**config.mk**
```make
export PLATFORM = ihp-sg13g2
export DESIGN_NAME = boot_loader_ctrl_flat
export DESIGN_NICKNAME = d
export VERILOG_FILES = /design/src/rtl/boot_loader_ctrl_if.sv /design/src/rtl/boot_loader_ctrl.sv /design/src/flat_wrapper.sv
export SDC_FILE = /design/constraint.sdc
export NUM_CORES = 1
export LEC_CHECK = 0
export ABC_CLOCK_PERIOD_IN_PS = 2250
export BUFFER_PORTS_ARGS = -buffer_cell sg13g2_buf_4
export CAP_MARGIN = 20
export CORE_MARGIN = 18
export CORE_UTILIZATION = 35
export DETAILED_ROUTE_END_ITERATION = 10
export GPL_TIMING_DRIVEN = 1
export PLACE_DENSITY = 0.56
export SYNTH_ARGS = -nofsm -noshare
export SYNTH_HDL_FRONTEND = slang
export SYNTH_SLANG_ARGS = --single-unit
```
**constraint.sdc**
```tcl
create_clock -name clk -period 2.25 [get_ports clk]
set_input_delay 0.225 -clock clk [delete_from_list [all_inputs] [get_ports clk]]
set_output_delay 0.225 -clock clk [all_outputs]
set_load 0.005 [all_outputs]
```
**src/rtl/boot_loader_ctrl_if.sv**
```systemverilog
// boot_loader_ctrl_if: UART byte input, fetch address and program-memory port of the boot loader.
interface boot_loader_ctrl_if;
  logic        rx_valid;
  logic [7:0]  rx_data;
  logic [31:0] fetch_addr;
  logic [31:0] mem_addr;
  logic        mem_we;
  logic [31:0] mem_wdata;
  logic        cpu_run;
  logic        load_done;
  logic        load_error;
  logic [15:0] words_loaded;
  modport master (
    output rx_valid, rx_data, fetch_addr,
    input  mem_addr, mem_we, mem_wdata, cpu_run, load_done, load_error, words_loaded
  );
  modport slave (
    input  rx_valid, rx_data, fetch_addr,
    output mem_addr, mem_we, mem_wdata, cpu_run, load_done, load_error, words_loaded
  );
endinterface

```
**src/rtl/boot_loader_ctrl.sv**
```systemverilog
// boot_loader_ctrl: loads a UART frame (sync, 16-bit LE length, LE words) into program memory, then
// gives the memory port to fetch and releases the core. Define CHECKSUM_EN for a trailing XOR byte.
module boot_loader_ctrl #(
  parameter int         MEM_WORDS      = 1024,
  parameter logic [7:0] SYNC_BYTE      = 8'hA5,
  parameter int         TIMEOUT_CYCLES = 100000
) (
  input logic               clk,
  input logic               reset_n,
  boot_loader_ctrl_if.slave bl
);
  localparam int TW = $clog2(TIMEOUT_CYCLES + 1);
  localparam logic [16:0] MAX_LEN = 17'(MEM_WORDS);
`ifdef CHECKSUM_EN
  typedef enum logic [2:0] {IDLE, LEN_LO, LEN_HI, DATA, CHK, RUN, ERROR} state_e;
`else
  typedef enum logic [2:0] {IDLE, LEN_LO, LEN_HI, DATA, RUN, ERROR} state_e;
`endif
  state_e state_q;
  logic [15:0] len_q, words_q, len_w;
  logic [23:0] wbuf_q;
  logic [1:0] idx_q;
  logic [31:0] addr_q, wdata_q;
  logic we_q, run_q, done_q, err_q, in_frame, sync, timeout;
  logic [TW-1:0] tmo_q;
  assign len_w = {bl.rx_data, len_q[7:0]};
  assign sync = bl.rx_valid && bl.rx_data == SYNC_BYTE;
  assign in_frame = !(state_q inside {IDLE, RUN, ERROR});
  assign timeout = in_frame && !bl.rx_valid && tmo_q == TW'(TIMEOUT_CYCLES - 1);
  assign bl.mem_addr = state_q == RUN ? bl.fetch_addr : addr_q;
  assign bl.mem_we = we_q;
  assign bl.mem_wdata = wdata_q;
  assign bl.cpu_run = run_q;
  assign bl.load_done = done_q;
  assign bl.load_error = err_q;
  assign bl.words_loaded = words_q;
`ifdef CHECKSUM_EN
  logic [7:0] chk_q;
  always_ff @(posedge clk) begin
    if (!reset_n || (sync && state_q inside {IDLE, ERROR})) chk_q <= '0;
    else if (bl.rx_valid && state_q inside {LEN_LO, LEN_HI, DATA}) chk_q <= chk_q ^ bl.rx_data;
  end
`endif
  always_ff @(posedge clk) begin
    if (!reset_n) begin
      state_q <= IDLE;
      len_q <= '0;
      words_q <= '0;
      wbuf_q <= '0;
      idx_q <= '0;
      addr_q <= '0;
      wdata_q <= '0;
      we_q <= 1'b0;
      run_q <= 1'b0;
      done_q <= 1'b0;
      err_q <= 1'b0;
      tmo_q <= '0;
    end else begin
      we_q <= 1'b0;
      tmo_q <= in_frame && !bl.rx_valid && !timeout ? tmo_q + TW'(1) : '0;
      if (timeout) begin
        state_q <= ERROR;
        err_q <= 1'b1;
      end else begin
        case (state_q)
          IDLE, ERROR: if (sync) begin
            state_q <= LEN_LO;
            err_q <= 1'b0;
            words_q <= '0;
            idx_q <= '0;
          end
          LEN_LO: if (bl.rx_valid) begin
            len_q[7:0] <= bl.rx_data;
            state_q <= LEN_HI;
          end
          LEN_HI: if (bl.rx_valid) begin
            len_q <= len_w;
            if (len_w == 16'd0) begin
`ifdef CHECKSUM_EN
              state_q <= CHK;
`else
              state_q <= RUN;
              run_q <= 1'b1;
              done_q <= 1'b1;
`endif
            end else if ({1'b0, len_w} > MAX_LEN) begin
              state_q <= ERROR;
              err_q <= 1'b1;
            end else state_q <= DATA;
          end
          // words_q == len_q only while the final write pulse is on the port
          DATA: if (words_q == len_q) begin
            state_q <= RUN;
            run_q <= 1'b1;
            done_q <= 1'b1;
          end else if (bl.rx_valid) begin
            idx_q <= idx_q + 2'd1;
            wbuf_q <= {bl.rx_data, wbuf_q[23:8]};
            if (idx_q == 2'd3) begin
              we_q <= 1'b1;
              wdata_q <= {bl.rx_data, wbuf_q};
              addr_q <= {14'd0, words_q, 2'b00};
              words_q <= words_q + 16'd1;
`ifdef CHECKSUM_EN
              if (words_q + 16'd1 == len_q) state_q <= CHK;
`endif
            end
          end
`ifdef CHECKSUM_EN
          CHK: if (bl.rx_valid) begin
            state_q <= bl.rx_data == chk_q ? RUN : ERROR;
            run_q <= bl.rx_data == chk_q;
            done_q <= bl.rx_data == chk_q;
            err_q <= bl.rx_data != chk_q;
          end
`endif
          default: ;
        endcase
      end
    end
  end
endmodule
```
**src/flat_wrapper.sv**
```systemverilog
// flat-port wrapper written by rule: the top's interface ports become plain ports
module boot_loader_ctrl_flat 
#(
  parameter int         MEM_WORDS      = 1024,
  parameter logic [7:0] SYNC_BYTE      = 8'hA5,
  parameter int         TIMEOUT_CYCLES = 100000
)
  (clk, reset_n, bl_rx_valid, bl_rx_data, bl_fetch_addr, bl_mem_addr, bl_mem_we, bl_mem_wdata, bl_cpu_run, bl_load_done, bl_load_error, bl_words_loaded);
  boot_loader_ctrl_if bl_i ();
  input logic clk;
  input logic reset_n;
  input wire logic [$bits(bl_i.rx_valid)-1:0] bl_rx_valid;
  input wire logic [$bits(bl_i.rx_data)-1:0] bl_rx_data;
  input wire logic [$bits(bl_i.fetch_addr)-1:0] bl_fetch_addr;
  output wire logic [$bits(bl_i.mem_addr)-1:0] bl_mem_addr;
  output wire logic [$bits(bl_i.mem_we)-1:0] bl_mem_we;
  output wire logic [$bits(bl_i.mem_wdata)-1:0] bl_mem_wdata;
  output wire logic [$bits(bl_i.cpu_run)-1:0] bl_cpu_run;
  output wire logic [$bits(bl_i.load_done)-1:0] bl_load_done;
  output wire logic [$bits(bl_i.load_error)-1:0] bl_load_error;
  output wire logic [$bits(bl_i.words_loaded)-1:0] bl_words_loaded;
  assign bl_i.rx_valid = bl_rx_valid;
  assign bl_i.rx_data = bl_rx_data;
  assign bl_i.fetch_addr = bl_fetch_addr;
  assign bl_mem_addr = bl_i.mem_addr;
  assign bl_mem_we = bl_i.mem_we;
  assign bl_mem_wdata = bl_i.mem_wdata;
  assign bl_cpu_run = bl_i.cpu_run;
  assign bl_load_done = bl_i.load_done;
  assign bl_load_error = bl_i.load_error;
  assign bl_words_loaded = bl_i.words_loaded;
  boot_loader_ctrl #(.MEM_WORDS(MEM_WORDS), .SYNC_BYTE(SYNC_BYTE), .TIMEOUT_CYCLES(TIMEOUT_CYCLES)) u_core (.clk(clk), .reset_n(reset_n), .bl(bl_i));
endmodule
```
==> results of run 1 <==
-- path summary, 6_finish.rpt --
kind                                    from                end  slack (ps)  cells past startpoint
setup / recovery  u_core.bl.words_loaded[13]  u_core.wbuf_q[21]         380                      8
hold / removal                 bl_rx_data[1]    u_core.len_q[1]          70                      3
setup reg to reg  u_core.bl.words_loaded[13]  u_core.wbuf_q[21]         380                      8
hold reg to reg              u_core.tmo_q[0]    u_core.tmo_q[0]         310                      1
-- worst max-delay path, cell delays in order, from the launching register on --
cell and delay [ps]:
dfrbpq_1 260, xor2_1 150, nor4_1 220, nand4_1 200, buf_1 180, nand3_1 190
buf_1 260, mux2_1 220, and2_1 80
-- power by group through the flow --
stage | logic (W) | registers (W) | clock network [W]
after floorplan | 0.000377 | 0.00321 | 0
after global placement | 0.000548 | 0.00322 | 0
after detailed placement | 0.000562 | 0.00322 | 0
after CTS | 0.000565 | 0.00320 | 0.00300
after global routing | 0.000617 | 0.00320 | 0.00312
final | 0.000565 | 0.00320 | 0.00296
-- synth_stat cells --
master	number
dfrbpq_1	129
and2_1	110
mux2_1	101
nor2_1	39
xor2_1	32
nand2_1	30
a21oi_1	21
buf_1	19
o21ai_1	19
buf_4	14
nand3_1	14
nor4_1	11
buf_2	10
inv_1	10
nand4_1	10
or3_1	9
nand2b_1	6
nor3_1	6
xnor2_1	6
and3_1	5
a221oi_1	3
and4_1	3
a22oi_1	2
buf_8	2
nand3b_1	2
or2_1	2
or4_1	2
a21o_2	1
buf_16	1
nand2b_2	1
nor3_2	1
nor4_2	1
tiehi	1
-- kinds of logic (layout without fill, tap and decap cells) --
family	Yosys count	count (layout)
simple gates	252	252
mux	101	101
flops	129	129
buf+inv	56	234
compound gates	46	46
xor+xnor	38	38
other cells	1	129
-- area by class of cell --
type | instances | area [um^2]
Fill cell | 1938 | 17400
Sequential cell | 129 | 6320
Multi-Input combinational cell | 437 | 5140
Timing Repair Buffer | 174 | 2180
Clock buffer | 49 | 1500
Tie cell | 129 | 936
Inverter | 10 | 54.4
Clock inverter | 1 | 5.44
-- state kept, by name (all words and copies together), names as in the netlist --
signal and count:
u_core.tmo_q 17, u_core.bl.mem_wdata 32, u_core.len_q 16, u_core.state_q 3
u_core.bl.load_error 1, u_core.bl.mem_we 1, u_core.bl.words_loaded 16, u_core.wbuf_q 24
u_core.bl.cpu_run 1, u_core.addr_q 16, u_core.idx_q 2
-- stage by stage --
stage               total power [W]  std cells  setup slack (ps)  utilization [%]
floorplan                   0.00358        751               853                -
global placement            0.00377        879               500             43.6
detailed placement          0.00378        879               427             43.6
CTS                         0.00677        929               399             48.1
global route                0.00694        929               259             48.1
finish                      0.00672        929               385             48.1
-- routing by layer --
layer / share of wire (%) / vias up / track usage (%)
Metal1: - / 2697 / -
Metal3: 45 / 56 / 10.7
Metal4: 1.0 / 0 / 0
Metal5: 0 / - / 0
Metal2: 54 / 2154 / 17.0
==> results by group, run 1 <==
Drt
  – 1st-iter DRT viols: 180
  – DRT Wirelength: 24500 um
  – Routed wire length per instance: 26.4 um
  – Metal4 wire len: 251 um
  – Final ANT Viol Nets: 0
  – Metal3 Routed Length: 11000 um
  – Drt drc: 0
  – Via/cell ratio: 5.28
  – Initial DRT Pass Iterations: 4
  – DRT Metal2 WL: 13300 um
  – Via count: 4907

Logic synthesis
  – Largest family of logic cells by synthesized area: simple AND/OR/NAND/NOR gates
  – Yosys top cell area share: 52.5%
  – Seq/Total Area, Yosys: 52.5%
  – Yosys top cell by area: dfrbpq_1
  – Synth area leaders: dfrbpq_1 52%, mux2_1 15%, and2_1 8.3%
  – Yosys cell types: 33
  – Post-synthesis xor/xnor area fraction: 4.58%
  – Ys Warns: 1
  – Avg Inst Size Synth: 19.3 um^2
  – Post-synthesis mux area share: 15.2%
  – Post-Synthesis Cells: 623
  – Synth Register Bits: 129
  – Mapped Area: 12000 um^2
  – Post-synthesis compound-gate area fraction: 3.68%
  – Simple logic cell fraction of the synthesized area: 19.2%

Place
  – Post-detail-place hpwl: 19100 um
  – I/O Buffers: 126
  – Routability cong.: 0.470
  – Dpl cell area: 14600 um^2

CTS
  – CTS buffer count: 49
  – Resized Gates After CTS: 0
  – CTS tree: done
  – Clock sink count: 129
  – Root Buffer Master: buf_8
  – Setup bufs post-CTS: 0
  – Worst-path clk slew: 20 ps
  – Longest Clk Path Bufs: 3
  – Clock latency at the later pin of the worst-skew pair: 380 ps
  – Cts hold-fix bufs: 0
  – H-tree depth: 5

Die
  – Starting Density: 35.9%
  – Die width: 221 um
  – Core region area: 33500 um^2
  – I/O pins: 127
  – Full die area: 49100 um^2
  – # rows: 48
  – Num tapcells: 0
  – Die H: 221 um

Setup path
  – WP data required: 2500 ps
  – Kind of critical path: reg -> reg
  – CP Launch Type: register
  – CP arrival: 2120 ps
  – Worst Setup End Kind: register
  – Crit-path max FO: 8

STA
  – Slew @ Worst Pin: 354 ps
  – Pins Over Slew Limit: 0
  – Fmax achieved: 536 MHz
  – Final period utilization: 82.9%
  – Final Critical Period: 1870 ps
  – Final setup viols: 0
  – Setup TNS Final: 0 ps
  – RSZ-0062 raised after global routing: no
  – Slew margin rel.: 85.9%
  – Final Hold Fails: 0
  – Clock skew: 13.2 ps
  – Max-fanout violation count: 1
  – Final hold slack: 65.6 ps

Pwr
  – Switching Power: 0.00117 W
  – Sequential Power Share: 47.5%
  – Worst VDD drop: 4.00 mV
  – Clock power share: 44.1%
  – Logic pwr share: 8.4%
  – Internal power: 0.00555 W
  – Switching share of power: 17.4%
  – Pleak: 1200 nW
  – PD cells: 417 nW/um^2

Global route
  – Total global-route track usage: 6.77%
  – Vias in the first global route: 5300
  – First-pass GRT wire length: 37500 um
  – Initial antenna violation count: 0
  – Overflow after GRT: 0
  – Largest net degree at the start of global routing: 17

Cells and area
  – Design Area, Final: 16100 um^2
  – Share of cells above drive strength 1: 19.5%
  – Commonest non-fill, non-tap cells in the layout: 129 x dfrbpq_1, 129 x tiehi, 126 x buf_4
  – Layout area overhead: 34.0%
  – Final #Nets: 973
  – Inserted Diodes: 0

Status
  – Violated checks: max-fanout violations
  – Outcome: finished with violations

Job
  – Max_cap viols: 0

Worst hold path
  – Worst hold path class: in -> reg
Note: power is estimated with default switching activity, not from simulation.
==> run 2, diff against run 1 <==
--- a/config.mk
+++ b/config.mk
@@ -5,14 +5,14 @@
 export SDC_FILE = /design/constraint.sdc
 export NUM_CORES = 1
 export LEC_CHECK = 0
-export ABC_CLOCK_PERIOD_IN_PS = 2250
+export ABC_CLOCK_PERIOD_IN_PS = 1600
 export BUFFER_PORTS_ARGS = -buffer_cell sg13g2_buf_4
 export CAP_MARGIN = 20
 export CORE_MARGIN = 18
 export CORE_UTILIZATION = 35
 export DETAILED_ROUTE_END_ITERATION = 10
 export GPL_TIMING_DRIVEN = 1
-export PLACE_DENSITY = 0.56
+export PLACE_DENSITY = 0.58
 export SYNTH_ARGS = -nofsm -noshare
 export SYNTH_HDL_FRONTEND = slang
 export SYNTH_SLANG_ARGS = --single-unit
==> constraint.sdc (replaced) <==
create_clock -name clk -period 1.6 [get_ports clk]
set_input_delay 0.16 -clock clk [delete_from_list [all_inputs] [get_ports clk]]
set_output_delay 0.16 -clock clk [all_outputs]
set_load 0.005 [all_outputs]
==> run 2 against run 1 <==
Net effect:
- the run still ends with max-fanout violations unresolved
- final cell count grew 3.6%
- highest routed layer is now Metal5
- utilization is 1.4 points higher
- total power rose by 42%
- via count fell by 0.73%
- combinational power up 55%
- critical path depth increased by 1
- clock skew decreased by 7.5 ps
- largest power group unchanged
- fmax rose by 24%
==> results by group, run 2 (synthesized netlist as in run 1, its figures left out) <==
Status
  – Outcome: finished with violations
  – Violated checks: max-fanout violations

Global route
  – Grt Metal3 use: 10.6% (-0.16 points)
  – Largest net degree at the start of global routing: 17 (unchanged)
  – Initial antenna violation count: 0 (unchanged)
  – Overflow after GRT: 0 (unchanged)
  – Grt Metal2 use: 16.2% (-0.83 points)
  – Most Crowded Layer GR: Metal2
  – Total global-route track usage: 6.55% (-0.22 points)
  – First-pass GRT wire length: 36500 um (-2.7%)
  – GR Layer Usage Metal4: 0.0539% (+0.054 points)
  – Vias in the first global route: 5194 (-2.0%)

Worst hold path
  – Worst hold path class: in -> reg

STA
  – Max-fanout violation count: 1 (unchanged)
  – Final hold slack: 10.0 ps (-55.5 ps)
  – Final Hold Fails: 0 (unchanged)
  – Final Critical Period: 1500 ps (-365 ps)
  – Final setup viols: 0 (unchanged)
  – Final period utilization: 93.8% (+11 points)
  – Clock skew: 5.71 ps (-7.48 ps)
  – Post-route worst setup slack: 99.0 ps (-285 ps)
  – Slew margin rel.: 88.3% (+2.4 points)
  – Slew @ Worst Pin: 294 ps (-60.0 ps)
  – Fmax achieved: 666 MHz (+24%)
  – Pins Over Slew Limit: 0 (unchanged)

Place
  – I/O Buffers: 126 (unchanged)
  – Total placed cells including tap cells: 905 (+3.0%)
  – Pre-CTS setup slack: 12.6 ps (-415 ps)
  – Routability cong.: 0.463 (-1.4%)
  – Post-detail-place hpwl: 18400 um (-3.9%)

Cells and area
  – Inserted Diodes: 0 (unchanged)
  – Layout area overhead: 38.0%
  – Commonest non-fill, non-tap cell in the layout: buf_4
  – Max reg flops: 32 (unchanged)
  – Share of cells above drive strength 1: 21.4% (+1.9 points)
  – Final Non-Filler Cells: 962 (+3.6%)
  – Final #Nets: 1006 (+3.4%)
  – Commonest non-fill, non-tap cells in the layout: 133 x buf_4, 129 x tiehi, 128 x dfrbpq_1

Die
  – Core region area: 33500 um^2 (unchanged)
  – I/O pins: 127 (unchanged)
  – Starting Density: 35.9% (unchanged)
  – # rows: 48 (unchanged)
  – Die width: 221 um (unchanged)
  – Num tapcells: 0 (unchanged)
  – Die H: 221 um (unchanged)
  – Full die area: 49100 um^2 (unchanged)

Setup path
  – Worst Setup End Kind: register
  – Kind of critical path: reg -> reg
  – CP arrival: 1750 ps (-370 ps)
  – CP Launch Type: register
  – WP data required: 1850 ps (-650 ps)
  – Crit-path max FO: 8 (unchanged)

Pwr
  – Worst VDD drop: 14.0 mV (+250%)
  – Pleak: 1180 nW (-1.9%)
  – PD cells: 573 nW/um^2 (+37%)

Drt
  – Via/cell ratio: 5.06 (-4.1%)
  – Drt drc: 0 (unchanged)
  – 1st-iter DRT viols: 150 (-17%)
  – DRT Wirelength: 23500 um (-3.8%)
  – Initial DRT Pass Iterations: 4 (unchanged)
  – Routed wire length per instance: 24.5 um (-7.1%)
  – Via count: 4871 (-0.73%)
  – Final ANT Viol Nets: 0 (unchanged)

Job
  – Max_cap viols: 0 (unchanged)

CTS
  – H-tree depth: 5 (unchanged)
  – CTS tree: done
  – Longest Clk Path Bufs: 3 (unchanged)
  – Worst-path clk slew: 30 ps (about the same)
  – Clock sink count: 129 (unchanged)
  – Clock latency at the later pin of the worst-skew pair: 370 ps (about the same)
  – CTS buffer count: 49 (unchanged)
  – Root Buffer Master: buf_8
-- run 2: changes by cell type in the layout (fill, tap and decap cells not counted), moves of 4 or more --
cell | previous run | this run
buf_1 | 46 | 56
buf_2 | 2 | 8
buf_4 | 126 | 133
buf_8 | 33 | 39
dlygate4sd3_1 | 0 | 4
nor4_1 | 11 | 7
nor4_2 | 1 | 5
-- run 2: final cells by class --
| type | count | area (um^2) |
|---|---|---|
| clock buffers | 49 | 1500 |
| clock inverters | 1 | 5.44 |
| fillers | 1920 | 16900 |
| inverters | 10 | 54.4 |
| multi-input cells | 437 | 5180 |
| flip-flops and latches | 129 | 6320 |
| tie cells | 129 | 936 |
| repair buffers | 207 | 2620 |
-- run 2: critical path, cell delays in order, from the launching register on --
cell and delay (ps):
dfrbpq_1 200, xor2_1 120, nor4_2 160, nand4_1 160, buf_2 130, and4_1 120
buf_4 120, buf_1 130, mux2_1 150, and2_1 80
-- run 2: power by group --
part,switching [W],total [W],internal [W]
logic,0.000419,0.000875,0.000456
clock network,0.00119,0.00415,0.00296
registers,0.0000356,0.00449,0.00446
total,0.00165,0.00952,0.00787
-- run 2: what timing repair did --
| item | 4_1_cts | 5_1_grt |
|---|---|---|
| hold buffers | 4 | 0 |
| pin swaps | 0 | 1 |
| setup buffers | 2 | 1 |
| endpoints found under the setup margin | 29 | 73 |
| endpoints found under the hold margin | 6 | 0 |
| resized for setup | 4 | 12 |
-- run 2: layer usage --
metal	vias up	share of wire, %	routed length [um]
Metal5	-	0.030	7
Metal4	2	1.0	245
Metal3	41	45	10600
Metal1	2777	-	-
Metal2	2051	54	12700
-- run 2: path summary, 6_finish.rpt --
path,end,start,cells after the start,slack [ps]
setup reg to reg,u_core.addr_q[3],u_core.bl.words_loaded[10],9,100
hold reg to reg,u_core.tmo_q[0],u_core.tmo_q[0],1,310
setup / recovery,u_core.addr_q[3],u_core.bl.words_loaded[10],9,100
hold / removal,u_core.len_q[0],bl_rx_data[0],3,10
-- run 2: through the flow --
step | instance area, um^2 | utilization (%) | power (W) | setup TNS (ps)
CTS | 16500 | 49.3 | 0.00955 | 0
detailed placement | 14900 | 44.5 | 0.00535 | 0
finish | 16600 | 49.6 | 0.00952 | 0
global placement | 14900 | 44.5 | 0.00536 | 0
global route | 16600 | 49.6 | 0.00985 | -28.2
floorplan | 13000 | - | 0.00504 | 0
==> run 3, diff against run 2 <==
--- a/config.mk
+++ b/config.mk
@@ -5,14 +5,15 @@
 export SDC_FILE = /design/constraint.sdc
 export NUM_CORES = 1
 export LEC_CHECK = 0
-export ABC_CLOCK_PERIOD_IN_PS = 1600
+export ABC_CLOCK_PERIOD_IN_PS = 1860
 export BUFFER_PORTS_ARGS = -buffer_cell sg13g2_buf_4
 export CAP_MARGIN = 20
+export CORE_ASPECT_RATIO = 1.25
 export CORE_MARGIN = 18
 export CORE_UTILIZATION = 35
 export DETAILED_ROUTE_END_ITERATION = 10
 export GPL_TIMING_DRIVEN = 1
-export PLACE_DENSITY = 0.58
+export PLACE_DENSITY = 0.56
 export SYNTH_ARGS = -nofsm -noshare
 export SYNTH_HDL_FRONTEND = slang
 export SYNTH_SLANG_ARGS = --single-unit
==> constraint.sdc (replaced) <==
create_clock -name clk -period 1.86 [get_ports clk]
set_input_delay 0.186 -clock clk [delete_from_list [all_inputs] [get_ports clk]]
set_output_delay 0.186 -clock clk [all_outputs]
set_load 0.005 [all_outputs]
==> run 3 against run 2 <==
Net effect:
- the run still ends with max-fanout violations unresolved
- total power down 14%
- critical path type unchanged
- global-route usage increased by 0.63 points
- clock power down 14%
- hold slack gained 19 ps
==> results by group, run 3 (synthesized netlist as in run 1, its figures left out) <==
Die
  – Die H: 243 um (+9.9%)
  – Num tapcells: 0 (unchanged)
  – Core region area: 33800 um^2 (+0.81%)
  – Starting Density: 35.6% (-0.29 points)
  – I/O pins: 127 (unchanged)
  – # rows: 54 (+13%)
  – Die width: 202 um (-8.8%)
  – Full die area: 49100 um^2 (+0.17%)

Global route
  – Initial antenna violation count: 0 (unchanged)
  – GR Layer Usage Metal4: 0% (-0.054 points)
  – Grt Metal3 use: 11.6% (+1.1 points)
  – Overflow after GRT: 0 (unchanged)
  – Grt Metal2 use: 17.9% (+1.7 points)
  – Most Crowded Layer GR: Metal2
  – First-pass GRT wire length: 39800 um (+9.2%)
  – Vias in the first global route: 5479 (+5.5%)
  – Largest net degree at the start of global routing: 17 (unchanged)
  – Total global-route track usage: 7.18% (+0.63 points)

Pwr
  – Internal power: 0.00677 W (-14%)
  – Pleak: 1200 nW (+1.9%)
  – Sequential Power Share: 47.2% (about the same)
  – PD cells: 498 nW/um^2 (-13%)
  – Clock power share: 43.6% (about the same)
  – Logic pwr share: 9.3% (about the same)
  – Switching Power: 0.00142 W (-14%)
  – Worst VDD drop: 9.25 mV (-34%)
  – Switching share of power: 17.3% (+0.034 points)

STA
  – Clock skew: 8.38 ps (+2.67 ps)
  – Final hold slack: 29.4 ps (+19.4 ps)
  – Final setup viols: 0 (unchanged)
  – Final Critical Period: 1680 ps (+182 ps)
  – Setup TNS Final: 0 ps (unchanged)
  – Final Hold Fails: 0 (unchanged)
  – Fmax achieved: 594 MHz (-11%)
  – Max-fanout violation count: 1 (unchanged)
  – Slew margin rel.: 82.0% (-6.3 points)
  – Final period utilization: 90.5% (-3.3 points)
  – Pins Over Slew Limit: 0 (unchanged)
  – RSZ-0062 raised after global routing: no
  – Slew @ Worst Pin: 451 ps (+157 ps)

Cells and area
  – Layout fillers: 1945 (+1.3%)
  – Final Non-Filler Cells: 958 (-0.42%)
  – Layout area overhead: 36.6%
  – Max reg flops: 32 (unchanged)
  – Commonest non-fill, non-tap cells in the layout: 129 x dfrbpq_1, 129 x tiehi, 128 x buf_4
  – Share of cells above drive strength 1: 20.3% (-1.2 points)
  – Final #Nets: 1002 (-0.40%)
  – Inserted Diodes: 0 (unchanged)

Worst hold path
  – Hold depth: 3 (unchanged)
  – Hold path endpoint: u_core.len_q[4]
  – Worst hold path class: in -> reg
  – HP Start: bl_rx_data[4]

CTS
  – Root Buffer Master: buf_8
  – CTS buffer count: 49 (unchanged)
  – H-tree depth: 5 (unchanged)
  – Longest Clk Path Bufs: 3 (unchanged)
  – Clock latency at the later pin of the worst-skew pair: 370 ps (about the same)
  – CTS tree: done
  – Worst-path clk slew: 20 ps (about the same)
  – Clock sink count: 129 (unchanged)

Drt
  – DRT Wirelength: 25500 um (+8.2%)
  – Via/cell ratio: 5.33 (+5.3%)
  – Initial DRT Pass Iterations: 4 (unchanged)
  – Final ANT Viol Nets: 0 (unchanged)
  – Drt drc: 0 (unchanged)
  – Via count: 5107 (+4.8%)
  – 1st-iter DRT viols: 186 (+24%)
  – Routed wire length per instance: 26.6 um (+8.6%)

Setup path
  – Kind of critical path: reg -> reg
  – Critical R2R Capture: u_core.bl.words_loaded[4]
  – Crit-path max FO: 8 (unchanged)
  – WP data required: 2090 ps (+240 ps)
  – RR Startpoint: u_core.len_q[5]
  – Worst Setup End Kind: register
  – R2R setup slack: 180 ps (+80 ps)
  – CP Launch Type: register
  – Worst Reg-to-Reg Cells: 9 (unchanged)
  – CP arrival: 1910 ps (+160 ps)

Place
  – Post-detail-place hpwl: 20400 um (+11%)
  – Total placed cells including tap cells: 899 (-0.66%)
  – Routability cong.: 0.584 (+26%)
  – I/O Buffers: 126 (unchanged)

Job
  – Max_cap viols: 0 (unchanged)

Status
  – Outcome: finished with violations
  – Violated checks: max-fanout violations
-- run 3: worst max path at each step --
stage	endpoint	start	cells after the start
6_report	u_core.bl.words_loaded[4]	u_core.len_q[5]	9
5_1_grt	u_core.bl.words_loaded[6]	u_core.bl.words_loaded[4]	9
4_1_cts	bl_mem_addr[24]	u_core.state_q[0]	7
3_5_place_dp	u_core.bl.words_loaded[5]	u_core.len_q[5]	8
3_3_place_gp	u_core.bl.words_loaded[13]	u_core.len_q[5]	8
2_1_floorplan	u_core.wbuf_q[10]	u_core.bl.words_loaded[5]	10
-- run 3: area by class of cell --
cell class	count	area [um^2]	area share, %
Sequential cell	129	6320	38.4
Multi-Input combinational cell	437	5140	31.2
Timing Repair Buffer	203	2490	15.1
Clock buffer	49	1500	9.14
Tie cell	129	936	5.69
Inverter	10	54.4	0.331
Clock inverter	1	5.44	0.0331
-- run 3: metal layers --
metal   routed length, um  vias up  part of all wire [%]
Metal1                  -     2753                     -
Metal2              13500     2286                    53
Metal3              11700       68                    46
Metal4                336        0                   1.3
Metal5                  0        -                     0
-- run 3: what timing repair did --
action / CTS / global route
setup buffers: 0 / 8
pin swaps: 0 / 2
hold endpoints to repair: 3 / 0
resized for setup: 1 / 0
endpoints found under the setup margin: 18 / 39
hold buffers: 1 / 0
-- run 3: power by group through the flow --
stage               clock network [W]  registers [W]  logic, W
finish                        0.00357        0.00387  0.000759
global route                  0.00376        0.00387  0.000833
CTS                           0.00361        0.00387  0.000704
detailed placement                  0        0.00390  0.000699
global placement                    0        0.00390  0.000687
floorplan                           0        0.00388  0.000456
-- run 3: worst max-delay path: stages, from the launching register on --
cell	delay, ps
dfrbpq_1	190
xor2_1	100
nor4_1	200
nand4_1	160
buf_2	120
buf_2	90
a22oi_1	280
buf_4	230
o21ai_1	80
a21oi_1	90
-- run 3: per-stage QoR --
| stage | utilization (%) | instance area [um^2] | setup WS, ps | power (W) |
|---|---|---|---|---|
| 3_5_place_dp | 43.9 | 14800 | 95.0 | 0.00460 |
| 4_1_cts | 48.4 | 16400 | 77.8 | 0.00818 |
| 5_1_grt | 48.7 | 16500 | 39.2 | 0.00846 |
| 3_3_place_gp | 43.9 | 14800 | 119 | 0.00458 |
| 2_1_floorplan | - | 13000 | 463 | 0.00433 |
| 6_report | 48.7 | 16500 | 177 | 0.00820 |
